This run uses the IHP SG13G2 PDK with a modified .lib file. The gates' delay, capacitance and power values were changed, so the results differ from those of the original IHP SG13G2. The other PDK files (.lef, .gds, wire RC) are unchanged.

File: src/rtl/store_buffer_pkg.sv
// Shared definitions for the store buffer slice.
// Holds the default widths/sizes and the starve FSM state encoding.
package store_buffer_pkg;
  localparam int SB_W            = 16;
  localparam int SB_DEPTH        = 4;
  localparam int SB_MATCH_W      = 3;
  localparam int SB_STARVE_LIMIT = 8;

  // RUN: loads have priority over drains.
  // FORCE: one drain is forced ahead of any load.
  typedef enum logic {
    RUN   = 1'b0,
    FORCE = 1'b1
  } sb_state_e;
endpackage

File: src/rtl/store_buffer_if.sv
// Bus bundle between the MEM stage, the store buffer and the data memory.
// slave  : the store buffer (takes CPU requests and mem_rdata, drives
//          cpu_rdata/cpu_stall/sb_empty and the memory port).
// master : the environment (MEM stage plus data memory).
interface store_buffer_if
  import store_buffer_pkg::*;
#(
  parameter int W = SB_W
);
  logic [W-1:0] cpu_addr;
  logic [W-1:0] cpu_wdata;
  logic         cpu_we;
  logic         cpu_re;
  logic         cpu_fence;
  logic [W-1:0] cpu_rdata;
  logic         cpu_stall;
  logic         sb_empty;
  logic [W-1:0] mem_addr;
  logic [W-1:0] mem_wdata;
  logic         mem_we;
  logic         mem_re;
  logic [W-1:0] mem_rdata;

  modport slave (
    input  cpu_addr, cpu_wdata, cpu_we, cpu_re, cpu_fence, mem_rdata,
    output cpu_rdata, cpu_stall, sb_empty, mem_addr, mem_wdata, mem_we, mem_re
  );

  modport master (
    output cpu_addr, cpu_wdata, cpu_we, cpu_re, cpu_fence, mem_rdata,
    input  cpu_rdata, cpu_stall, sb_empty, mem_addr, mem_wdata, mem_we, mem_re
  );
endinterface

File: src/rtl/store_buffer_sb_fifo.sv
// In-order entry storage for the store buffer.
// Ports:
//   clk, rst              clock, asynchronous active-high reset
//   push, push_addr/data  enqueue at the tail (ignored when full)
//   pop                   dequeue the head (ignored when empty)
//   head_addr/head_data   oldest entry
//   tail, count           write pointer and occupancy (count has one extra
//                         bit so full and empty are distinct)
//   full, empty           occupancy flags
//   ent_addr/ent_data     flat view of every slot for the forwarding search
module sb_fifo
  import store_buffer_pkg::*;
#(
  parameter int W     = SB_W,
  parameter int DEPTH = SB_DEPTH,
  localparam int PTR_W = $clog2(DEPTH),
  localparam int CNT_W = PTR_W + 1
) (
  input  logic                      clk,
  input  logic                      rst,
  input  logic                      push,
  input  logic                      pop,
  input  logic [W-1:0]              push_addr,
  input  logic [W-1:0]              push_data,
  output logic [W-1:0]              head_addr,
  output logic [W-1:0]              head_data,
  output logic [PTR_W-1:0]          tail,
  output logic [CNT_W-1:0]          count,
  output logic                      full,
  output logic                      empty,
  output logic [DEPTH-1:0][W-1:0]   ent_addr,
  output logic [DEPTH-1:0][W-1:0]   ent_data
);
  logic [PTR_W-1:0] head;
  logic             push_ok;
  logic             pop_ok;

  assign full    = (count == CNT_W'(DEPTH));
  assign empty   = (count == '0);
  assign push_ok = push && !full;
  assign pop_ok  = pop && !empty;

  // Pointers wrap naturally because DEPTH is a power of two.
  always_ff @(posedge clk or posedge rst) begin
    if (rst) begin
      head  <= '0;
      tail  <= '0;
      count <= '0;
    end else begin
      if (push_ok) tail <= tail + PTR_W'(1);
      if (pop_ok)  head <= head + PTR_W'(1);
      if (push_ok && !pop_ok)      count <= count + CNT_W'(1);
      else if (pop_ok && !push_ok) count <= count - CNT_W'(1);
    end
  end

  // Entry payload carries no reset; only slots below count are ever read.
  always_ff @(posedge clk) begin
    if (push_ok) begin
      ent_addr[tail] <= push_addr;
      ent_data[tail] <= push_data;
    end
  end

  assign head_addr = ent_addr[head];
  assign head_data = ent_data[head];
endmodule

File: src/rtl/store_buffer.sv
// Store buffer between the MEM stage and a data memory with combinational
// read / synchronous write. Stores queue in order and drain in any cycle
// without a serviced load; loads forward from the youngest matching entry.
// A starve counter forces a drain ahead of loads after a run of blocked
// drains, and a fence drains everything before completing.
// Ports:
//   clk  system clock
//   rst  asynchronous active-high reset
//   bus  store_buffer_if.slave: cpu_* request/response and mem_* port
module store_buffer
  import store_buffer_pkg::*;
#(
  parameter int W            = SB_W,
  parameter int DEPTH        = SB_DEPTH,
  parameter int MATCH_W      = SB_MATCH_W,
  parameter int STARVE_LIMIT = SB_STARVE_LIMIT
) (
  input logic           clk,
  input logic           rst,
  store_buffer_if.slave bus
);
  localparam int PTR_W = $clog2(DEPTH);
  localparam int CNT_W = PTR_W + 1;
  localparam int STV_W = $clog2(STARVE_LIMIT) + 1;

  logic [W-1:0]            head_addr;
  logic [W-1:0]            head_data;
  logic [PTR_W-1:0]        tail;
  logic [CNT_W-1:0]        count;
  logic                    full;
  logic                    empty;
  logic [DEPTH-1:0][W-1:0] ent_addr;
  logic [DEPTH-1:0][W-1:0] ent_data;

  sb_state_e        state;
  logic [STV_W-1:0] starve;

  logic             do_fence;
  logic             do_store;
  logic             do_load;
  logic             load_ok;
  logic             drain;
  logic             push;
  logic             stall_c;

  logic             fwd_hit;
  logic [W-1:0]     fwd_data;
  logic [PTR_W-1:0] idx;

  function automatic logic low_match(input logic [MATCH_W-1:0] a,
                                     input logic [MATCH_W-1:0] b);
    return a == b;
  endfunction

  sb_fifo #(.W(W), .DEPTH(DEPTH)) u_fifo (
    .clk       (clk),
    .rst       (rst),
    .push      (push),
    .pop       (drain),
    .push_addr (bus.cpu_addr),
    .push_data (bus.cpu_wdata),
    .head_addr (head_addr),
    .head_data (head_data),
    .tail      (tail),
    .count     (count),
    .full      (full),
    .empty     (empty),
    .ent_addr  (ent_addr),
    .ent_data  (ent_data)
  );

  // Request decode: fence > store > load; lower requests are dropped.
  always_comb begin
    do_fence = bus.cpu_fence;
    do_store = !bus.cpu_fence && bus.cpu_we;
    do_load  = !bus.cpu_fence && !bus.cpu_we && bus.cpu_re;
    load_ok  = do_load && (state == RUN);
    drain    = !empty && !load_ok;
    push     = do_store && !full;
    stall_c  = (do_fence && !empty) || (do_store && full) ||
               (do_load && (state == FORCE));
  end

  // Youngest-first scan starting at tail-1; first hit wins.
  always_comb begin
    fwd_hit  = 1'b0;
    fwd_data = '0;
    idx      = '0;
    for (int i = 0; i < DEPTH; i++) begin
      idx = tail - PTR_W'(i + 1);
      if (!fwd_hit && (CNT_W'(i) < count) &&
          low_match(ent_addr[idx][MATCH_W-1:0], bus.cpu_addr[MATCH_W-1:0])) begin
        fwd_hit  = 1'b1;
        fwd_data = ent_data[idx];
      end
    end
  end

  // Port muxing. rst masks everything so outputs reach their reset values
  // immediately, even if the MEM stage keeps requesting during reset.
  always_comb begin
    bus.cpu_stall = 1'b0;
    bus.cpu_rdata = '0;
    bus.mem_addr  = '0;
    bus.mem_wdata = '0;
    bus.mem_we    = 1'b0;
    bus.mem_re    = 1'b0;
    if (!rst) begin
      bus.cpu_stall = stall_c;
      if (load_ok) begin
        bus.mem_re    = 1'b1;
        bus.mem_addr  = bus.cpu_addr;
        bus.cpu_rdata = fwd_hit ? fwd_data : bus.mem_rdata;
      end else if (drain) begin
        bus.mem_we    = 1'b1;
        bus.mem_addr  = head_addr;
        bus.mem_wdata = head_data;
      end
    end
  end

  assign bus.sb_empty = empty;

  // Starve FSM: counts loads that block a pending drain; the blocked cycle
  // seen with the counter at STARVE_LIMIT-1 arms FORCE for the next cycle.
  always_ff @(posedge clk or posedge rst) begin
    if (rst) begin
      state  <= RUN;
      starve <= '0;
    end else begin
      case (state)
        RUN: begin
          if (load_ok && !empty) begin
            if (starve == STV_W'(STARVE_LIMIT - 1)) state <= FORCE;
            starve <= starve + STV_W'(1);
          end else begin
            starve <= '0;
          end
        end
        FORCE: begin
          state  <= RUN;
          starve <= '0;
        end
        default: begin
          state  <= RUN;
          starve <= '0;
        end
      endcase
    end
  end
endmodule
File: src/flat_wrapper.sv
// flat-port wrapper written by rule: the top's interface ports become plain ports
module store_buffer_flat import store_buffer_pkg::*;
#(
  parameter int W            = SB_W,
  parameter int DEPTH        = SB_DEPTH,
  parameter int MATCH_W      = SB_MATCH_W,
  parameter int STARVE_LIMIT = SB_STARVE_LIMIT
)
  (clk, rst, bus_cpu_addr, bus_cpu_wdata, bus_cpu_we, bus_cpu_re, bus_cpu_fence, bus_mem_rdata, bus_cpu_rdata, bus_cpu_stall, bus_sb_empty, bus_mem_addr, bus_mem_wdata, bus_mem_we, bus_mem_re);
  store_buffer_if #(.W(W)) bus_i ();
  input logic clk;
  input logic rst;
  input wire logic [$bits(bus_i.cpu_addr)-1:0] bus_cpu_addr;
  input wire logic [$bits(bus_i.cpu_wdata)-1:0] bus_cpu_wdata;
  input wire logic [$bits(bus_i.cpu_we)-1:0] bus_cpu_we;
  input wire logic [$bits(bus_i.cpu_re)-1:0] bus_cpu_re;
  input wire logic [$bits(bus_i.cpu_fence)-1:0] bus_cpu_fence;
  input wire logic [$bits(bus_i.mem_rdata)-1:0] bus_mem_rdata;
  output wire logic [$bits(bus_i.cpu_rdata)-1:0] bus_cpu_rdata;
  output wire logic [$bits(bus_i.cpu_stall)-1:0] bus_cpu_stall;
  output wire logic [$bits(bus_i.sb_empty)-1:0] bus_sb_empty;
  output wire logic [$bits(bus_i.mem_addr)-1:0] bus_mem_addr;
  output wire logic [$bits(bus_i.mem_wdata)-1:0] bus_mem_wdata;
  output wire logic [$bits(bus_i.mem_we)-1:0] bus_mem_we;
  output wire logic [$bits(bus_i.mem_re)-1:0] bus_mem_re;
  assign bus_i.cpu_addr = bus_cpu_addr;
  assign bus_i.cpu_wdata = bus_cpu_wdata;
  assign bus_i.cpu_we = bus_cpu_we;
  assign bus_i.cpu_re = bus_cpu_re;
  assign bus_i.cpu_fence = bus_cpu_fence;
  assign bus_i.mem_rdata = bus_mem_rdata;
  assign bus_cpu_rdata = bus_i.cpu_rdata;
  assign bus_cpu_stall = bus_i.cpu_stall;
  assign bus_sb_empty = bus_i.sb_empty;
  assign bus_mem_addr = bus_i.mem_addr;
  assign bus_mem_wdata = bus_i.mem_wdata;
  assign bus_mem_we = bus_i.mem_we;
  assign bus_mem_re = bus_i.mem_re;
  store_buffer #(.W(W), .DEPTH(DEPTH), .MATCH_W(MATCH_W), .STARVE_LIMIT(STARVE_LIMIT)) u_core (.clk(clk), .rst(rst), .bus(bus_i));
endmodule
File: config.mk
export PLATFORM = ihp-sg13g2
export DESIGN_NAME = store_buffer_flat
export DESIGN_NICKNAME = d
export VERILOG_FILES = /design/src/rtl/store_buffer_pkg.sv /design/src/rtl/store_buffer_if.sv /design/src/rtl/store_buffer_sb_fifo.sv /design/src/rtl/store_buffer.sv /design/src/flat_wrapper.sv
export SDC_FILE = /design/constraint.sdc
export NUM_CORES = 1
export LEC_CHECK = 0
export BUFFER_PORTS_ARGS = -buffer_cell sg13g2_buf_1
export CAP_MARGIN = 10
export CORE_ASPECT_RATIO = 1.1
export CORE_UTILIZATION = 28
export CTS_CLUSTER_DIAMETER = 80
export DETAILED_ROUTE_END_ITERATION = 8
export LIB_FILES = /design/modified/sg13g2_stdcell_typ_1p20V_25C.lib
export REMOVE_ABC_BUFFERS = 1
export SYNTH_ARGS = -nofsm -noshare
export SYNTH_HDL_FRONTEND = slang
export SYNTH_SLANG_ARGS = --single-unit
File: constraint.sdc
create_clock -name clk -period 4.3 [get_ports clk]
set_clock_uncertainty 0.1 [all_clocks]
set_input_delay 0.86 -clock clk [delete_from_list [all_inputs] [get_ports clk]]
set_output_delay 0.86 -clock clk [all_outputs]
set_load 0.01 [all_outputs]
File: ihp-sg13g2_excerpts/config.mk
# Excerpt of ihp-sg13g2/config.mk
# The design's config.mk overrides what is set with ?=.
export DONT_USE_CELLS += \
sg13g2_lgcp_1 \
sg13g2_sighold \
sg13g2_slgcp_1 \
sg13g2_dfrbp_2
export IO_PLACER_V ?= Metal2
export IO_PLACER_H ?= Metal3
export MIN_ROUTING_LAYER    ?= Metal2
export MAX_ROUTING_LAYER    ?= Metal5
File: ihp-sg13g2_excerpts/tech.lef
# Excerpt of ihp-sg13g2/lef/sg13g2_tech.lef
LAYER Metal1
  TYPE ROUTING ;
  DIRECTION HORIZONTAL ;
  PITCH 0.42 ;
  WIDTH 0.16 ;
END Metal1
LAYER Metal2
  TYPE ROUTING ;
  DIRECTION VERTICAL ;
  PITCH 0.48 ;
  WIDTH 0.20 ;
END Metal2
LAYER Metal3
  TYPE ROUTING ;
  DIRECTION HORIZONTAL ;
  PITCH 0.42 ;
  WIDTH 0.20 ;
END Metal3
LAYER Metal4
  TYPE ROUTING ;
  DIRECTION VERTICAL ;
  PITCH 0.48 ;
  WIDTH 0.20 ;
END Metal4
LAYER Metal5
  TYPE ROUTING ;
  DIRECTION HORIZONTAL ;
  PITCH 0.42 ;
  WIDTH 0.20 ;
END Metal5
# Excerpt of ihp-sg13g2/lef/sg13g2_stdcell.lef
SITE CoreSite
  CLASS CORE ;
  SIZE 0.48 BY 3.78 ;
END CoreSite
File: ihp-sg13g2_excerpts/setRC.tcl
# Excerpt of ihp-sg13g2/setRC.tcl
# kohm/um and pF/um, for estimates until the routed wires are extracted.
set_layer_rc -layer Metal2 -resistance 2.53519E-03 -capacitance 1.69121E-04
set_layer_rc -layer Metal3 -resistance 1.54329E-03 -capacitance 1.82832E-04
set_layer_rc -layer Metal4 -resistance 6.31424E-04 -capacitance 1.66454E-04
set_layer_rc -layer Metal5 -resistance 6.84051E-04 -capacitance 8.57431E-05
set_wire_rc -signal -resistance 2.07259E-03 -capacitance 1.73072E-04
set_wire_rc -clock -resistance 2.48603E-03 -capacitance 1.44812E-04
File: ihp-sg13g2_excerpts/modified/cells.lib
/* Modified .lib (not the original IHP SG13G2 values) */
/* An excerpt, not the whole library; the values are the modified ones that the flow read. It holds,
   for a selection of cell families, the type with the most instances after synthesis of run 1. It
   also covers part of the worst setup path after layout of run 1. Some of that path's arcs have
   their delay table, with only the index points near the path's slews and loads. The other tables
   are samples, cut to their first index points. Everything else is left out. */
/* /design/modified/sg13g2_stdcell_typ_1p20V_25C.lib (modified) */
library (sg13g2_stdcell_typ_1p20V_25C) {
  delay_model : table_lookup;
  capacitive_load_unit (1,pf);
  leakage_power_unit : "1pW";
  time_unit : "1ns";
  voltage_unit : "1V";
  nom_voltage : 1.2;
  power_lut_template (POWER_7x7ds1) {
    variable_1 : input_transition_time;
    variable_2 : total_output_net_capacitance;
  }
  lu_table_template (TIMING_DELAY_7x7ds1) {
    variable_1 : input_net_transition;
    variable_2 : total_output_net_capacitance;
  }
  power_lut_template (passive_POWER_7x1ds1) {
    variable_1 : input_transition_time;
  }
  cell (sg13g2_a21oi_1) {
    area : 9.072;
    cell_leakage_power : 170.571;
    pin (Y) {
      direction : "output";
      function : "!((A1*A2)+B1)";
      timing () {
        related_pin : "A1";
        timing_sense : negative_unate;
        timing_type : combinational;
        cell_rise (TIMING_DELAY_7x7ds1) {
          index_1 ("0.0186, 0.0966");
          index_2 ("0.001, 0.0234, 0.039");
          values ( \
            "0.0511321, 0.194786, 0.292922", \
            "0.0791861, 0.230167, 0.328765" \
          );
        }
      }
    }
    pin (A1) {
      direction : "input";
      capacitance : 0.00325503;
    }
    pin (A2) {
      direction : "input";
      capacitance : 0.00329345;
    }
    pin (B1) {
      direction : "input";
      capacitance : 0.00310855;
    }
  }
  cell (sg13g2_and2_1) {
    area : 9.072;
    cell_leakage_power : 114.216;
    pin (X) {
      direction : "output";
      function : "(A*B)";
      timing () {
        related_pin : "A";
        timing_sense : positive_unate;
        timing_type : combinational;
        cell_rise (TIMING_DELAY_7x7ds1) {
          index_1 ("0.0966, 0.174, 0.3294");
          index_2 ("0.001, 0.0234");
          values ( \
            "0.134927, 0.230496", \
            "0.163867, 0.260567", \
            "0.204768, 0.305465" \
          );
        }
      }
    }
    pin (A) {
      direction : "input";
      capacitance : 0.00249171;
    }
    pin (B) {
      direction : "input";
      capacitance : 0.0024854;
    }
  }
  cell (sg13g2_buf_1) {
    area : 7.2576;
    pin (X) {
      direction : "output";
      function : "A";
      timing () {
        related_pin : "A";
        timing_sense : positive_unate;
        timing_type : combinational;
        cell_rise (TIMING_DELAY_7x7ds1) {
          index_1 ("0.0186, 0.0966, 0.174, 0.3294");
          index_2 ("0.001, 0.0234, 0.039, 0.0648");
          values ( \
            "0.0402577, 0.0934052, 0.128702, 0.186963", \
            "0.0672092, 0.120875, 0.156229, 0.214399", \
            "0.0840683, 0.138331, 0.173618, 0.231886", \
            "0.107655, 0.16419, 0.199411, 0.257416" \
          );
        }
        cell_fall (TIMING_DELAY_7x7ds1) {
          index_1 ("0.0186, 0.0966, 0.174");
          index_2 ("0.001, 0.0234");
          values ( \
            "0.0426856, 0.0873917", \
            "0.0692399, 0.11513", \
            "0.085391, 0.132406" \
          );
        }
      }
    }
    pin (A) {
      direction : "input";
      capacitance : 0.00192388;
    }
  }
  cell (sg13g2_buf_2) {
    area : 9.072;
    cell_leakage_power : 167.021;
    pin (X) {
      direction : "output";
      function : "A";
      internal_power () {
        related_pin : "A";
        rise_power (POWER_7x7ds1) {
          index_1 ("0.0186, 0.0966");
          index_2 ("0.001, 0.0468");
          values ( \
            "0.00864506, 0.00952238", \
            "0.00840944, 0.00906412" \
          );
        }
      }
    }
    pin (A) {
      direction : "input";
      capacitance : 0.00222637;
    }
  }
  cell (sg13g2_dfrbpq_1) {
    area : 48.9888;
    cell_leakage_power : 413.518;
    pin (Q) {
      direction : "output";
      function : "IQ";
      timing () {
        related_pin : "CLK";
        timing_sense : non_unate;
        timing_type : rising_edge;
        cell_rise (TIMING_DELAY_7x7ds1) {
          index_1 ("0.0186, 0.0966, 0.174");
          index_2 ("0.001, 0.0234, 0.039");
          values ( \
            "0.187574, 0.265867, 0.317846", \
            "0.23266, 0.311642, 0.363761", \
            "0.263462, 0.3423, 0.394405" \
          );
        }
      }
    }
    pin (CLK) {
      direction : "input";
      capacitance : 0.00285277;
      internal_power () {
        rise_power (passive_POWER_7x1ds1) {
          index_1 ("0.0186, 0.0966, 0.174");
          values ( \
            "0.0118201, 0.0114067, 0.011435" \
          );
        }
      }
    }
    pin (D) {
      direction : "input";
      capacitance : 0.00146221;
    }
    pin (RESET_B) {
      direction : "input";
      capacitance : 0.00523926;
    }
    ff (IQ,IQN) {
      clear : "RESET_B'";
      clocked_on : "CLK";
      next_state : "D";
    }
  }
  cell (sg13g2_inv_1) {
    area : 5.4432;
    cell_leakage_power : 92.6147;
    pin (Y) {
      direction : "output";
      function : "!(A)";
      timing () {
        related_pin : "A";
        timing_sense : negative_unate;
        timing_type : combinational;
        cell_rise (TIMING_DELAY_7x7ds1) {
          index_1 ("0.0186, 0.0966, 0.174");
          index_2 ("0.001, 0.0234");
          values ( \
            "0.0287906, 0.118856", \
            "0.0557668, 0.178331", \
            "0.069243, 0.225442" \
          );
        }
      }
    }
    pin (A) {
      direction : "input";
      capacitance : 0.00286745;
    }
  }
  cell (sg13g2_mux2_1) {
    area : 18.144;
    cell_leakage_power : 379.362;
    pin (X) {
      direction : "output";
      function : "(!S*A0)+(S*A1)";
      timing () {
        related_pin : "A0";
        timing_sense : positive_unate;
        timing_type : combinational;
        cell_rise (TIMING_DELAY_7x7ds1) {
          index_1 ("0.0186, 0.0966, 0.174");
          index_2 ("0.001, 0.0234");
          values ( \
            "0.0606548, 0.114873", \
            "0.08792, 0.142394", \
            "0.106474, 0.161633" \
          );
        }
      }
      internal_power () {
        related_pin : "S";
        rise_power (POWER_7x7ds1) {
          index_1 ("0.0186, 0.0966");
          index_2 ("0.001, 0.0234");
          values ( \
            "0.0123444, 0.012862", \
            "0.0122202, 0.0127116" \
          );
        }
      }
    }
    pin (A0) {
      direction : "input";
      capacitance : 0.00261372;
    }
    pin (A1) {
      direction : "input";
      capacitance : 0.00271153;
    }
    pin (S) {
      direction : "input";
      capacitance : 0.00474729;
    }
  }
  cell (sg13g2_nand2_1) {
    area : 7.2576;
    cell_leakage_power : 101.557;
    pin (Y) {
      direction : "output";
      function : "!(A*B)";
    }
    pin (A) {
      direction : "input";
      capacitance : 0.00225103;
    }
    pin (B) {
      direction : "input";
      capacitance : 0.00232293;
    }
  }
  cell (sg13g2_nand2b_1) {
    area : 9.072;
    pin (Y) {
      direction : "output";
      function : "!(!A_N*B)";
      timing () {
        related_pin : "A_N";
        timing_sense : positive_unate;
        timing_type : combinational;
        cell_fall (TIMING_DELAY_7x7ds1) {
          index_1 ("0.0186, 0.0966, 0.174");
          index_2 ("0.001, 0.0234, 0.039");
          values ( \
            "0.0651563, 0.165033, 0.231676", \
            "0.0986524, 0.199146, 0.265949", \
            "0.119434, 0.220237, 0.287041" \
          );
        }
      }
    }
    pin (A_N) {
      direction : "input";
      capacitance : 0.0017489;
    }
    pin (B) {
      direction : "input";
      capacitance : 0.00235979;
    }
  }
  cell (sg13g2_nand4_1) {
    area : 10.8864;
    pin (Y) {
      direction : "output";
      function : "!(A*B*C*D)";
      timing () {
        related_pin : "C";
        timing_sense : negative_unate;
        timing_type : combinational;
        cell_fall (TIMING_DELAY_7x7ds1) {
          index_1 ("0.0186, 0.0966, 0.174, 0.3294");
          index_2 ("0.001, 0.0234, 0.039");
          values ( \
            "0.0823573, 0.267399, 0.394806", \
            "0.109034, 0.298586, 0.426427", \
            "0.127674, 0.325697, 0.45426", \
            "0.155206, 0.374391, 0.507058" \
          );
        }
      }
      timing () {
        related_pin : "D";
        timing_sense : negative_unate;
        timing_type : combinational;
        cell_rise (TIMING_DELAY_7x7ds1) {
          index_1 ("0.0966, 0.174");
          index_2 ("0.001, 0.0234");
          values ( \
            "0.0702816, 0.149715", \
            "0.0910583, 0.187622" \
          );
        }
      }
    }
    pin (A) {
      direction : "input";
      capacitance : 0.0022394;
    }
    pin (B) {
      direction : "input";
      capacitance : 0.00234807;
    }
    pin (C) {
      direction : "input";
      capacitance : 0.00236267;
    }
    pin (D) {
      direction : "input";
      capacitance : 0.00233949;
    }
  }
  cell (sg13g2_nor2b_1) {
    area : 9.072;
    cell_leakage_power : 123.745;
    pin (Y) {
      direction : "output";
      function : "!(A+!B_N)";
    }
    pin (A) {
      direction : "input";
      capacitance : 0.00289425;
    }
    pin (B_N) {
      direction : "input";
      capacitance : 0.00224327;
    }
  }
  cell (sg13g2_nor4_1) {
    area : 10.8864;
    pin (Y) {
      direction : "output";
      function : "!(A+B+C+D)";
      timing () {
        related_pin : "D";
        timing_sense : negative_unate;
        timing_type : combinational;
        cell_rise (TIMING_DELAY_7x7ds1) {
          index_1 ("0.0186, 0.0966, 0.174");
          index_2 ("0.001, 0.0234");
          values ( \
            "0.0634413, 0.303209", \
            "0.085209, 0.325882", \
            "0.102116, 0.350003" \
          );
        }
      }
    }
    pin (A) {
      direction : "input";
      capacitance : 0.00295688;
    }
    pin (B) {
      direction : "input";
      capacitance : 0.00297297;
    }
    pin (C) {
      direction : "input";
      capacitance : 0.00294261;
    }
    pin (D) {
      direction : "input";
      capacitance : 0.00280426;
    }
  }
  cell (sg13g2_o21ai_1) {
    area : 9.072;
    cell_leakage_power : 127.906;
    pin (Y) {
      direction : "output";
      function : "!((A1+A2)*B1)";
      timing () {
        related_pin : "A1";
        timing_sense : negative_unate;
        timing_type : combinational;
        cell_rise (TIMING_DELAY_7x7ds1) {
          index_1 ("0.0186, 0.0966");
          index_2 ("0.001, 0.0234");
          values ( \
            "0.0942465, 0.315314", \
            "0.134441, 0.361005" \
          );
        }
      }
    }
    pin (A1) {
      direction : "input";
      capacitance : 0.00310183;
    }
    pin (A2) {
      direction : "input";
      capacitance : 0.00307335;
    }
    pin (B1) {
      direction : "input";
      capacitance : 0.00295286;
    }
  }
  cell (sg13g2_or2_1) {
    area : 9.072;
    cell_leakage_power : 134.427;
    pin (X) {
      direction : "output";
      function : "(A+B)";
      timing () {
        related_pin : "A";
        timing_sense : positive_unate;
        timing_type : combinational;
        cell_rise (TIMING_DELAY_7x7ds1) {
          index_1 ("0.0186, 0.0966, 0.174");
          index_2 ("0.001, 0.0234");
          values ( \
            "0.0479117, 0.10399", \
            "0.0795008, 0.136024", \
            "0.0998725, 0.157134" \
          );
        }
      }
    }
    pin (A) {
      direction : "input";
      capacitance : 0.00266625;
    }
    pin (B) {
      direction : "input";
      capacitance : 0.00248089;
    }
  }
  cell (sg13g2_tiehi) {
    area : 7.2576;
    cell_leakage_power : 68.518;
    pin (L_HI) {
      direction : "output";
      function : "1";
    }
  }
  cell (sg13g2_xnor2_1) {
    area : 14.5152;
    cell_leakage_power : 233.72;
    pin (Y) {
      direction : "output";
      function : "!(A^B)";
      timing () {
        related_pin : "A";
        timing_sense : non_unate;
        timing_type : combinational;
        cell_rise (TIMING_DELAY_7x7ds1) {
          index_1 ("0.0186, 0.0966, 0.174");
          index_2 ("0.001, 0.0234, 0.039");
          values ( \
            "0.0511323, 0.17523, 0.259766", \
            "0.0770215, 0.205468, 0.290346", \
            "0.0931044, 0.231585, 0.317196" \
          );
        }
      }
    }
    pin (A) {
      direction : "input";
      capacitance : 0.004385;
    }
    pin (B) {
      direction : "input";
      capacitance : 0.00396888;
    }
  }
}
# results with the modified .lib
* Word level (Yosys, flattened, before mapping)
Index checks and enable logic that the tools add are counted.
Storage, ports and cells: register bits 140, input port bits 53, output and inout bits 52, word-level logic and storage cells 128
Operators by class: add/subtract/negate cells 8, magnitude comparators 10, equal/unequal tests 6, mux-type cells 54, bitwise operators 1, reduce and logical (&&, ||, !) cells 36
Operators by type and width (number):
- $bmux 16 s2 | 10
- $mux 16 | 20
- $bwmux 64 | 2
- $demux 16 s2 | 1
- $logic_and 1x1->1 | 22
- $mux 3 | 6
- $lt 2x3->1 const B | 5
- $eq 3x3->1 | 4
- $mux 1 | 12
- $logic_not 1->1 | 10
- $pmux 4 s2 | 1
- $lt 1x3->1 const A | 2
- $lt 2x3->1 const A | 2
- $add 2x1->2 const B | 2
- $add 4x1->4 const B | 1
- $eq 4x3->1 const B | 1
- $mux 4 | 1
- $sub 2x2->2 const B | 2
- $add 3x1->3 const B | 1
- $eq 3x3->1 const B | 1
- $logic_not 3->1 | 1
- $sub 3x1->3 const B | 1
- $ge 2x1->1 const B | 1
- $logic_or 1x1->1 | 2
- 4 further kinds | 4

* Longest topological paths before layout
Gate-level depths: netlist of run 1.
word-level depth 21, mapped depth 10, gate-level depth less buffers 7

* Cells and area by module
Synthesis of run 1 repeated with hierarchy kept, for this count alone.
Unflattened totals: cells, all modules 733, area total of the unflattened synthesis 16394.3 µm²
By module, submodules not included:
- sb_fifo | instances 1, cells an instance 362, area an instance 11046.1 µm², sequential area each 6613.5 µm²
- store_buffer | instances 1, cells an instance 371, area an instance 5348.2 µm², sequential area each 244.9 µm²

* Least setup slack after synthesis of run 1
OpenSTA, ideal clock, no wires.
path type input port to output port, start in bus_cpu_addr[0], end out bus_cpu_rdata[0], arrival time 1.740 ns, data required time 3.340 ns, path slack 1.600 ns, cell stages on the path 9, path buffers 4, path through buf_1 > xnor2_1 > nand4_1 > and2_1 > buf_4 > buf_16 > buf_16 > nand3b_1 > nand4_1
On the way: cells in the longest elaborated chain, start to end 18, elaborated cells between the ends (all ways) 25, those cells by class 4 x eq/ne; 11 x mux; 10 x reduce/logical
Ends and longest elaborated chain:
- start: declaration | RTL line flat_wrapper.sv:13 | input wire logic [$bits(bus_i.cpu_addr)-1:0] bus_cpu_addr;
- $eq 3x3->1 | RTL line store_buffer.sv:52 | return a == b;
- $logic_and 1x1->1 | RTL line store_buffer.sv:91 | if (!fwd_hit && (CNT_W'(i) < count) &&
- $mux 1 | RTL line store_buffer.sv:91
- $logic_not 1->1 | RTL line store_buffer.sv:91
- $logic_and 1x1->1 (2 in a row) | RTL line store_buffer.sv:91
- $mux 1 | RTL line store_buffer.sv:91
- $logic_not 1->1 | RTL line store_buffer.sv:91
- $logic_and 1x1->1 (2 in a row) | RTL line store_buffer.sv:91
- $mux 1 | RTL line store_buffer.sv:91
- $logic_not 1->1 | RTL line store_buffer.sv:91
- $logic_and 1x1->1 (2 in a row) | RTL line store_buffer.sv:91
- $mux 16 or $mux 1 (tied branches) | RTL line store_buffer.sv:91
- $mux 16 * | RTL line store_buffer.sv:113 | bus.cpu_rdata = fwd_hit ? fwd_data : bus.mem_rdata;
- $mux 16 * | RTL line store_buffer.sv:110 | if (load_ok) begin
- $mux 16 * | RTL line store_buffer.sv:108 | if (!rst) begin
- end: declaration | RTL line flat_wrapper.sv:19 | output wire logic [$bits(bus_i.cpu_rdata)-1:0] bus_cpu_rdata;
Mark *: on every way between the ends. The rest lies on a longest branch, timed or not.

* Final worst setup path of run 1
start in bus_cpu_we, end out bus_cpu_rdata[6]
On the way: cells in the longest elaborated chain, start to end 6
Ends and longest elaborated chain:
- start: declaration | RTL line flat_wrapper.sv:15 | input wire logic [$bits(bus_i.cpu_we)-1:0] bus_cpu_we;
- $logic_not 1->1 | RTL line store_buffer.sv:76 | do_load = !bus.cpu_fence && !bus.cpu_we && bus.cpu_re;
- $logic_and 1x1->1 (2 in a row) | RTL line store_buffer.sv:76
- $logic_and 1x1->1 | RTL line store_buffer.sv:77 | load_ok = do_load && (state == RUN);
- $mux 16 | RTL line store_buffer.sv:110
- $mux 16 | RTL line store_buffer.sv:108
No other way between the ends.

* Use of the excerpt's cells after synthesis of run 1
Cells by type:
- mux2_1 | number 231, area of all instances 4191.3 µm²
- dfrbpq_1 | number 140, area of all instances 6858.4 µm²
- nand2_1 | number 52, area of all instances 377.4 µm²
- nand4_1 | number 50, area of all instances 544.3 µm²
- buf_2 | number 47, area of all instances 426.4 µm²
- o21ai_1 | number 33, area of all instances 299.4 µm²
- buf_1 | number 27, area of all instances 196.0 µm²
- inv_1 | number 23, area of all instances 125.2 µm²
- a21oi_1 | number 21, area of all instances 190.5 µm²
- nor2b_1 | number 19, area of all instances 172.4 µm²
- xnor2_1 | number 17, area of all instances 246.8 µm²
- and2_1 | number 17, area of all instances 154.2 µm²
- nand2b_1 | number 4, area of all instances 36.3 µm²
- or2_1 | number 2, area of all instances 18.1 µm²
- nor4_1 | number 1, area of all instances 10.9 µm²
- tiehi | number 1, area of all instances 7.3 µm²
- types not in the excerpt (16) | number 115, area of all instances 2599.4 µm²
- all cells | number 800, area of all instances 16454.2 µm²

* Worst setup path after layout of run 1, arc by arc
Extracted parasitics: loads include the wires, and delays are computed at the effective capacitance, not at the whole load.
Launch: path type input port to output port, arrival at the input port 0.8600 ns
Arc by arc:
- buf_1 | pins A -> X, transitions fall -> fall, wire delay to the input 0.0000 ns, slew at the input 0.0001 ns, fanout 3, load capacitance 0.0113 pF, arc delay 0.0568 ns
- nand2b_1 | pins A_N -> Y, transitions fall -> fall, wire delay to the input 0.0001 ns, slew at the input 0.0350 ns, fanout 3, load capacitance 0.0134 pF, arc delay 0.1275 ns
- nor4_1 | pins D -> Y, transitions fall -> rise, wire delay to the input 0.0001 ns, slew at the input 0.0917 ns, fanout 1, load capacitance 0.0045 pF, arc delay 0.1219 ns
- buf_1 | pins A -> X, transitions rise -> rise, wire delay to the input 0.0001 ns, slew at the input 0.1256 ns, fanout 5, load capacitance 0.0376 pF, arc delay 0.1586 ns
- and2_1 | pins A -> X, transitions rise -> rise, wire delay to the input 0.0020 ns, slew at the input 0.1289 ns, fanout 3, load capacitance 0.0164 pF, arc delay 0.2127 ns
- buf_1 | pins A -> X, transitions rise -> rise, wire delay to the input 0.0004 ns, slew at the input 0.1077 ns, fanout 8, load capacitance 0.0396 pF, arc delay 0.1596 ns
- buf_1 | pins A -> X, transitions rise -> rise, wire delay to the input 0.0012 ns, slew at the input 0.1351 ns, fanout 5, load capacitance 0.0209 pF, arc delay 0.1234 ns
- buf_1 | pins A -> X, transitions rise -> rise, wire delay to the input 0.0004 ns, slew at the input 0.0759 ns, fanout 8, load capacitance 0.0316 pF, arc delay 0.1319 ns
- nand4_1 | pins C -> Y, transitions rise -> fall, wire delay to the input 0.0002 ns, slew at the input 0.1088 ns, fanout 1, load capacitance 0.0042 pF, arc delay 0.1397 ns
- nand4_1 | pins D -> Y, transitions fall -> rise, wire delay to the input 0.0000 ns, slew at the input 0.0977 ns, fanout 1, load capacitance 0.0030 pF, arc delay 0.0779 ns
- buf_1 | pins A -> X, transitions rise -> rise, wire delay to the input 0.0000 ns, slew at the input 0.0534 ns, fanout 1, load capacitance 0.0138 pF, arc delay 0.0828 ns
End of the path: arrival time 2.2574 ns, data required time 3.3400 ns, path slack 1.0826 ns

# results with the modified .lib
==> flow_summary.toml, run 1 <==
[pwr]
power_frac_clock = 0.192
switchingPower_mw = 1.86
pwr-share-comb = 0.396
power-per-cell-area_nw_per_um2 = 393
pwr-share-seq = 0.412
total_power_mw = 7.62
peakVddDrop_v = 0.00580
swShare = 0.245
power.leakage_nw = 2930
p_int_mw = 5.75

[timing]
setup_ws_ps = 1080
fin_tns_setup_ps = 0
finalHoldViolations = 0
drv_fanout = 1
finalMaxSlewViolations = 0
min_period_over_period = 0.748
whs_ps = 198
rsz0062_at_grt = "false"
fmaxAchievable_ghz = 0.311
finalSetupViolations = 0
fin_crit_ps = 3220
worstMarginPinSlew_ps = 631
slew_headroom = 0.748

[die]
start_util = 0.286
dieWidth_um = 266
io_pins = 105
num_rows = 66
die_y_um = 289
core_area_um2 = 57500
die_area_um2 = 77000
taps = 0

[route]
ant_nets = 0
drt_iter0_markers = 251
wl_mm = 34.5
via_per_inst = 6.13
drc = 0
wl_per_cell_um = 31.3
vias = 6741
drt_first_pass_iters = 4

[finish]
syn2layout_area_growth_pct = 18.0
most-common-layout-cells = "mux2_1, buf_1, dfrbpq_1, tiehi, nand2_1"
stdcell_area_um2 = 19400
fin_nets = 1143
drive_gt1_frac = 0.0509
multi_input_area_um2 = 8500
final_common_cell = "mux2_1"
register_area_um2 = 6860
fillers = 3675
antenna_cells = 0

[synth]
synth_cells = 800
synth_mux_area_frac = 0.347
synth_cell_types = 32
yosysTopAreaCellShare = 0.417
yosysSeqAreaShare = 0.417
synth-xor-area-share = 0.0194
yosys-top-cells-area = "dfrbpq_1, mux2_1, mux4_1, nand4_1, buf_2"
synth_comb_area_leader = "multiplexers"
yosysWarnings = 1
yosys.area_share.simple = 0.106
synth_seq_cells = 140
synth-compound-area-share = 0.0436
syn_area_per_cell_um2 = 20.6
synth-main-ff-cell = "dfrbpq_1"
yosysTopAreaCell = "dfrbpq_1"
syn_area_um2 = 16500

[critical_path]
crit_slowest_cell = "and2_1"
cp_max_fo = 8
start_kind = "input pin"
crit_path_cell_trace = "buf_1, nand2b_1, nor4_1, buf_1, and2_1, buf_1, buf_1, buf_1, nand4_1, nand4_1, buf_1"
cp_data_required_time_ps = 3340
crit_path_end_kind = "primary output"
crit_type = "in -> out"
cpPeakStageDelay_ps = 210
critPathArrivalTime_ps = 2260
crit_top_cell = "buf_1"

[flow_run]
max_cap_viol_count = 0

[cts]
h-tree-depth = 5
cts-resized-gates = 0
cts_buffers = 49
clkTransAtPathRegs_ps = 20
root_buffer = "buf_8"
cts_setup_buffers = 0
numClockSinks = 140
cts.hold.buffers_added = 0
clock_latency_ps = 270
cts_tree = "done"
cts_buffer_depth = 3

[grt]
track_usage = 0.0588
grt_pass1_vias = 7186
antenna_found_initial = 0
grt_max_degree = 17
grt_pass1_wl_mm = 52.3
gr-total-overflow = 0

[placement]
port_buffers = 104
hpwl_mm = 26.3
dpl_cell_area_um2 = 17800
gp_congestion = 0.482
post-place-ws_ps = 1120

[min_path]
hp-class = "reg -> reg"

[status]
violations = "max-fanout violations"
status = "complete, but fails checks"
## flip-flops by register name, summed over array words and instances, names as in the netlist
signal / cells
u_core.starve: 4
u_core.state: 1
u_core.u_fifo.count: 3
u_core.u_fifo.ent_addr: 64
u_core.u_fifo.ent_data: 64
u_core.u_fifo.head: 2
u_core.u_fifo.tail: 2
## power groups by stage
stage	clock, mW	sequential [mW]	combinational (mW)
6_report	1.46	3.14	3.02
5_1_grt	1.54	3.21	3.26
3_3_place_gp	0	3.14	2.99
3_5_place_dp	0	3.16	3.02
2_1_floorplan	0	3.20	2.66
4_1_cts	1.48	3.15	3.04
## Yosys cell counts, types with 3 or more instances
| master | number |
|---|---|
| nand2b_1 | 4 |
| nor2b_1 | 19 |
| buf_16 | 5 |
| mux2_1 | 231 |
| nor3_1 | 4 |
| nand4_1 | 50 |
| dfrbpq_1 | 140 |
| a22oi_1 | 16 |
| and2_1 | 17 |
| xnor2_1 | 17 |
| nand2_1 | 52 |
| buf_1 | 27 |
| o21ai_1 | 33 |
| mux4_1 | 40 |
| buf_8 | 3 |
| buf_2 | 47 |
| inv_1 | 23 |
| buf_4 | 3 |
| nand3_1 | 5 |
| a21oi_1 | 21 |
| xor2_1 | 5 |
| nand3b_1 | 16 |
| nor2_1 | 8 |
## final timing paths
check	start	endpoint	slack, ps	depth (start not counted)
hold / removal	u_core.starve[3]	u_core.state	200	1
setup reg to reg	u_core.u_fifo.count[0]	u_core.u_fifo.ent_addr[11]	2250	7
min in group asynchronous	rst	u_core.starve[3]	930	2
hold reg to reg	u_core.starve[3]	u_core.state	200	1
setup / recovery	bus_cpu_we	bus_cpu_rdata[6]	1080	11
max in group asynchronous	rst	u_core.u_fifo.tail[0]	2920	3
## critical path: cells and delay by family
family,cells,cell delay [ps]
buffers and inverters,6,710
and+or+nand+nor,5,680
## cell type report
type	count	area share
Inverter	23	0.00645
Clock buffer	49	0.0775
Timing Repair Buffer	197	0.0737
Tie cell	128	0.0479
Sequential cell	140	0.353
Clock inverter	12	0.00336
Multi-Input combinational cell	551	0.438
## metrics by stage
stage,std cells,utilization
2_1_floorplan,842,-
3_5_place_dp,1039,0.310
6_report,1100,0.338
5_1_grt,1100,0.338
4_1_cts,1100,0.338
3_3_place_gp,1039,0.310
## logic make-up after synthesis
kind of cell           Yosys count
XOR/XNOR                        22
other                            1
buffers and inverters          108
AO/OA/AOI/OAI                   74
flip-flops                     140
multiplexers                   271
AND/OR/NAND/NOR                184
## metal layers
layer / GRT usage / up-vias / wire length (um)
Metal1: - / 3531 / -
Metal4: 0.00114 / 4 / 1020
Metal3: 0.0944 / 136 / 15000
Metal5: 0 / - / 12
Metal2: 0.144 / 3070 / 18400
(Power assumes the default switching activity.)
==> inputs of run 2 (changes only) <==
Clock period 4.3 ns to 2.6 ns, I/O delays scaled along.
# results with the modified .lib
==> run 2 against run 1 <==
Largest power group unchanged. Power is 66% higher. Highest routed layer unchanged. Die area did not move. Utilization grew 0.31 points. Worst hold slack gained 13 ps. Critical endpoint is now bus_cpu_rdata[10]. The run still ends with max-fanout violations unresolved.
==> flow_summary.toml, run 2 (synthesized netlist as in run 1, its figures left out) <==
[status]
status = "complete, but fails checks"
violations = "max-fanout violations"

[critical_path]
crit_type = "reg -> out"
r2r.worst_path.cells = 6
cp_data_required_time_ps = 1980
r2r-end = "u_core.u_fifo.ent_addr[42]"
reg2reg_slack_ps = 920
crit_path_end_kind = "primary output"
start_kind = "flop"
cp_max_fo = 8
critPathArrivalTime_ps = 1840
rr_startpoint = "u_core.u_fifo.tail[0]"

[timing]
finalHoldViolations = 0
worstMarginPinSlew_ps = 439
slew_headroom = 0.825
finalMaxSlewViolations = 0
finalSetupViolations = 0
rsz0062_at_grt = "false"
min_period_over_period = 0.946
whs_ps = 212
fmaxAchievable_ghz = 0.407
drv_fanout = 1
fin_crit_ps = 2460

[route]
drt_iter0_markers = 289
metal4_length_mm = 1.03
top_layer = "Metal5"
via_per_inst = 6.13
ant_nets = 0
drt_first_pass_iters = 4
wl_mm = 35.0
drc = 0
vias = 6855
wl_metal3_mm = 15.0
wl_metal2_mm = 18.9
wl_per_cell_um = 31.3

[finish]
syn2layout_area_growth_pct = 19.1
antenna_cells = 0
most-common-layout-cells = "mux2_1, buf_1, dfrbpq_1, tiehi, nand2_1"
register_area_um2 = 6860
final_common_cell = "mux2_1"
multi_input_area_um2 = 8520
largest_registers = "u_core.u_fifo.ent_addr x64, u_core.u_fifo.ent_data x64, u_core.starve x4"
stdcell_area_um2 = 19600
fillers = 3693
drive_gt1_frac = 0.0698
fin_nets = 1161

[placement]
port_buffers = 104
gp_congestion = 0.485
hpwl_mm = 27.1
dpl_cell_area_um2 = 17900

[pwr]
peakVddDrop_v = 0.00744
power-per-cell-area_nw_per_um2 = 647
power.leakage_nw = 2910

[grt]
gr-total-overflow = 0
track_usage = 0.0600
grt_pass1_vias = 7196
antenna_found_initial = 0
grt_max_degree = 17
grt_pass1_wl_mm = 53.1

[die]
die_area_um2 = 77000
die_y_um = 289
start_util = 0.286
taps = 0
dieWidth_um = 266
num_rows = 66
io_pins = 105
core_area_um2 = 57500

[cts]
h-tree-depth = 5
root_buffer = "buf_8"
cts_buffers = 49
cts.hold.buffers_added = 0
cts_buffer_depth = 3
numClockSinks = 140
clkTransAtPathRegs_ps = 20
clock_latency_ps = 270
cts_tree = "done"

[flow_run]
max_cap_viol_count = 0

[min_path]
holdPathEnd = "u_core.state"
hold_start = "u_core.starve[3]"
hp-class = "reg -> reg"
hold_path_depth = 1
[run 2: routing by layer]
metal   track usage  vias up
Metal3       0.0952      142
Metal5            0        -
Metal2        0.148     3140
Metal4      0.00120        4
Metal1            -     3569
[run 2: per-stage QoR]
stage	worst slack (ps)	utilization	power [mW]	instances	TNS, ps
final	141	0.341	12.7	1118	0
after global routing	0.436	0.341	13.3	1118	0
after CTS	-3.66	0.340	12.7	1115	-5.96
after detailed placement	51.6	0.312	10.3	1050	0
after global placement	97.2	0.312	10.2	1050	0
after floorplan	-1440	-	9.70	842	-141750
[run 2: layout make-up]
cell class | count | area share
tie | 128 | 0.0474
inverter | 23 | 0.00639
clock inverter | 12 | 0.00333
timing repair buffer | 215 | 0.0810
multi-input combinational | 551 | 0.435
sequential | 140 | 0.350
clock buffer | 49 | 0.0768
[run 2: worst max-delay path, stage by stage, from the launching register on]
cell and delay, ps:
dfrbpq_2 270, buf_2 130, mux2_1 140, xnor2_1 120, a21oi_1 180, or4_2 300
buf_1 140, nand4_1 60, nand4_1 130, buf_1 100
[run 2: worst max-delay path by stage]
stage,endpoint,depth (start not counted),slack [ps],from
after CTS,bus_cpu_rdata[11],9,-4,u_core.u_fifo.tail[1]
after global placement,bus_cpu_rdata[8],9,100,bus_cpu_we
after detailed placement,bus_cpu_rdata[1],9,50,bus_cpu_we
after global routing,bus_cpu_rdata[6],10,0.4,u_core.u_fifo.tail[1]
final,bus_cpu_rdata[10],9,140,u_core.u_fifo.tail[1]
after floorplan,u_core.u_fifo.ent_addr[32],3,-1440,u_core.u_fifo.tail[0]
[run 2: power by group]
group	switching, mW	internal [mW]	total [mW]
Clock	0.766	1.64	2.41
Sequential	0.576	4.65	5.22
Combinational	1.79	3.26	5.05
[run 2: what timing repair did]
item                       4_1_cts  5_1_grt
setup endpoints to repair       16       16
pin swaps                        3        5
setup buffers                    4        3
resized for setup                2       11
hold endpoints to repair         0        0
==> inputs of run 3 (changes only) <==
Settings changed: SYNTH_HIERARCHICAL from default to 1.
# results with the modified .lib
==> run 3 against run 2 <==
The flow still finishes with violations (max-fanout violations). Via count decreased by 7.3%. Critical endpoint is now bus_cpu_rdata[8]. Power increased by 2.6%. Worst setup slack got worse by 97 ps. Utilization about the same. Largest power group is now combinational cells. Global-route usage decreased by 0.28 points. Flip-flop and latch count unchanged. Register-to-register slack got worse by 280 ps. Synthesized cell count decreased by 8.4%. Largest cell class unchanged. Non-clock buffer count decreased by 7. Critical path depth unchanged.
==> flow_summary.toml, run 3 <==
[finish]
final_common_cell = "mux2_1"
largest_registers = "u_core/u_fifo/ent_addr x64, u_core/u_fifo/ent_data x64, u_core/starve x4"
drive_gt1_frac = 0.0875
antenna_cells = 0
fin_nets = 1106
most-common-layout-cells = "mux2_1, buf_1, dfrbpq_1, tiehi"
syn2layout_area_growth_pct = 19.3

[placement]
port_buffers = 104
hpwl_mm = 26.1
gp_congestion = 0.481
post-place-ws_ps = 83.1

[grt]
gr-total-overflow = 0
track_usage = 0.0572
antenna_found_initial = 0
grt_pass1_vias = 6952
grt_max_degree = 17
grt_pass1_wl_mm = 50.6

[synth]
yosysTopAreaCell = "dfrbpq_1"
synth_seq_cells = 140
syn_area_um2 = 16400
synth-main-ff-cell = "dfrbpq_1"
syn_area_per_cell_um2 = 22.4
synth_cell_types = 31
yosys-top-cells-area = "dfrbpq_1, mux2_1, mux4_1, buf_16, o21ai_1"
yosys.area_share.simple = 0.0457
yosysWarnings = 5
synth-compound-area-share = 0.0528
synth.most_common_cell = "mux2_1"
synth-xor-area-share = 0.0195
synth_cells = 733
synth_comb_area_leader = "multiplexers"
synth_mux_area_frac = 0.399
synth_common_cells = "mux2_1, dfrbpq_1, buf_1, mux4_1, o21ai_1"
yosysTopAreaCellShare = 0.418
yosysSeqAreaShare = 0.418

[route]
vias = 6355
wl_per_cell_um = 31.6
wl_mm = 33.6
wl_metal2_mm = 18.8
drt_iter0_markers = 248
metal4_length_um = 481
drt_first_pass_iters = 4
drc = 0
via_per_inst = 5.98
wl_metal3_mm = 14.3
ant_nets = 0

[status]
status = "complete, but fails checks"
violations = "max-fanout violations"

[pwr]
peakVddDrop_v = 0.00802
power.leakage_nw = 2930
power-per-cell-area_nw_per_um2 = 664
total_power_mw = 13.0

[die]
num_rows = 66
io_pins = 105
taps = 0
die_y_um = 289
die_area_um2 = 76700
core_area_um2 = 57500
start_util = 0.285
dieWidth_um = 266

[critical_path]
crit_path_end_kind = "primary output"
reg2reg_slack_ps = 640
start_kind = "flop"
rr_startpoint = "u_core/u_fifo/count[2]"
r2r-end = "u_core/u_fifo/ent_addr[28]"
r2r.worst_path.cells = 8
crit_type = "reg -> out"
cp_data_required_time_ps = 1980
cp_max_fo = 8
critPathArrivalTime_ps = 1940

[timing]
fmaxAchievable_ghz = 0.391
finalHoldViolations = 0
fin_crit_ps = 2560
min_period_over_period = 0.983
rsz0062_at_grt = "true"
slew_headroom = 0.790
finalSetupViolations = 0
worstMarginPinSlew_ps = 526
fin_tns_setup_ps = 0
finalMaxSlewViolations = 0
setup_ws_ps = 44.1
drv_fanout = 1

[flow_run]
max_cap_viol_count = 0

[cts]
cts_buffer_depth = 3
root_buffer = "buf_8"
clock_latency_ps = 270
cts_tree = "done"
numClockSinks = 140
cts.hold.buffers_added = 0
clkTransAtPathRegs_ps = 20
cts_buffers = 49
h-tree-depth = 5

[min_path]
hold_path_depth = 1
hold_start = "u_core/starve[3]"
hp-class = "reg -> reg"
holdPathEnd = "u_core/state"
-- run 3: worst max-delay path by stage --
stage,from,end,slack (ps)
2_1_floorplan,u_core/u_fifo/tail[0],u_core/u_fifo/ent_addr[16],-1060
3_3_place_gp,bus_cpu_fence,bus_cpu_rdata[11],90
3_5_place_dp,bus_cpu_fence,bus_cpu_rdata[6],80
4_1_cts,u_core/u_fifo/tail[1],bus_cpu_rdata[6],1
5_1_grt,u_core/u_fifo/tail[0],bus_cpu_rdata[8],-110
6_report,u_core/u_fifo/tail[0],bus_cpu_rdata[8],40
-- run 3: where the power goes --
group	internal, mW	total [mW]	switching (mW)
registers	4.65	5.23	0.578
logic	3.64	5.38	1.73
clock network	1.64	2.40	0.759
total	9.93	13.0	3.07
-- run 3: final cells by class --
class,count,area [um2]
Clock buffer,49,1500
Clock inverter,12,65.3
Fill cell,3646,37900
Inverter,22,120
Multi-Input combinational cell,504,8480
Sequential cell,140,6860
Tie cell,128,929
Timing Repair Buffer,208,1600
-- run 3: logic make-up after synthesis --
logic type / count (synthesis)
multiplexers: 321
buffers and inverters: 88
AND/OR/NAND/NOR: 82
flip-flops: 140
AO/OA/AOI/OAI: 79
other: 1
XOR/XNOR: 22
-- run 3: critical path, cell delays in order, from the launching register on --
cell and delay [ps]:
dfrbpq_2 290, mux2_1 150, xnor2_1 90, mux2_1 100
and4_1 250, nor2b_2 150, buf_2 90, a221oi_1 100
o21ai_1 310, buf_2 130
-- run 3: timing repair --
action / in CTS / in global routing
gates resized for setup: 6 / 22
setup buffers: 4 / 9
endpoints found under the setup margin: 16 / 23
pin swaps: 1 / 18
-- run 3: per-layer routing --
metal / vias up / GRT usage / share of wire
Metal5: - / 0 / 0
Metal1: 3382 / - / -
Metal4: 0 / 0.000928 / 0.014
Metal2: 2895 / 0.143 / 0.56
Metal3: 78 / 0.0897 / 0.43
-- run 3: per-stage QoR --
stage | hold slack, ps | instances | util | instance area, um2
global placement | 188 | 993 | 0.311 | 17900
detailed placement | 194 | 993 | 0.311 | 17900
CTS | 198 | 1058 | 0.339 | 19500
global route | 206 | 1063 | 0.340 | 19600
finish | 196 | 1063 | 0.340 | 19600
floorplan | 182 | 794 | - | 16400
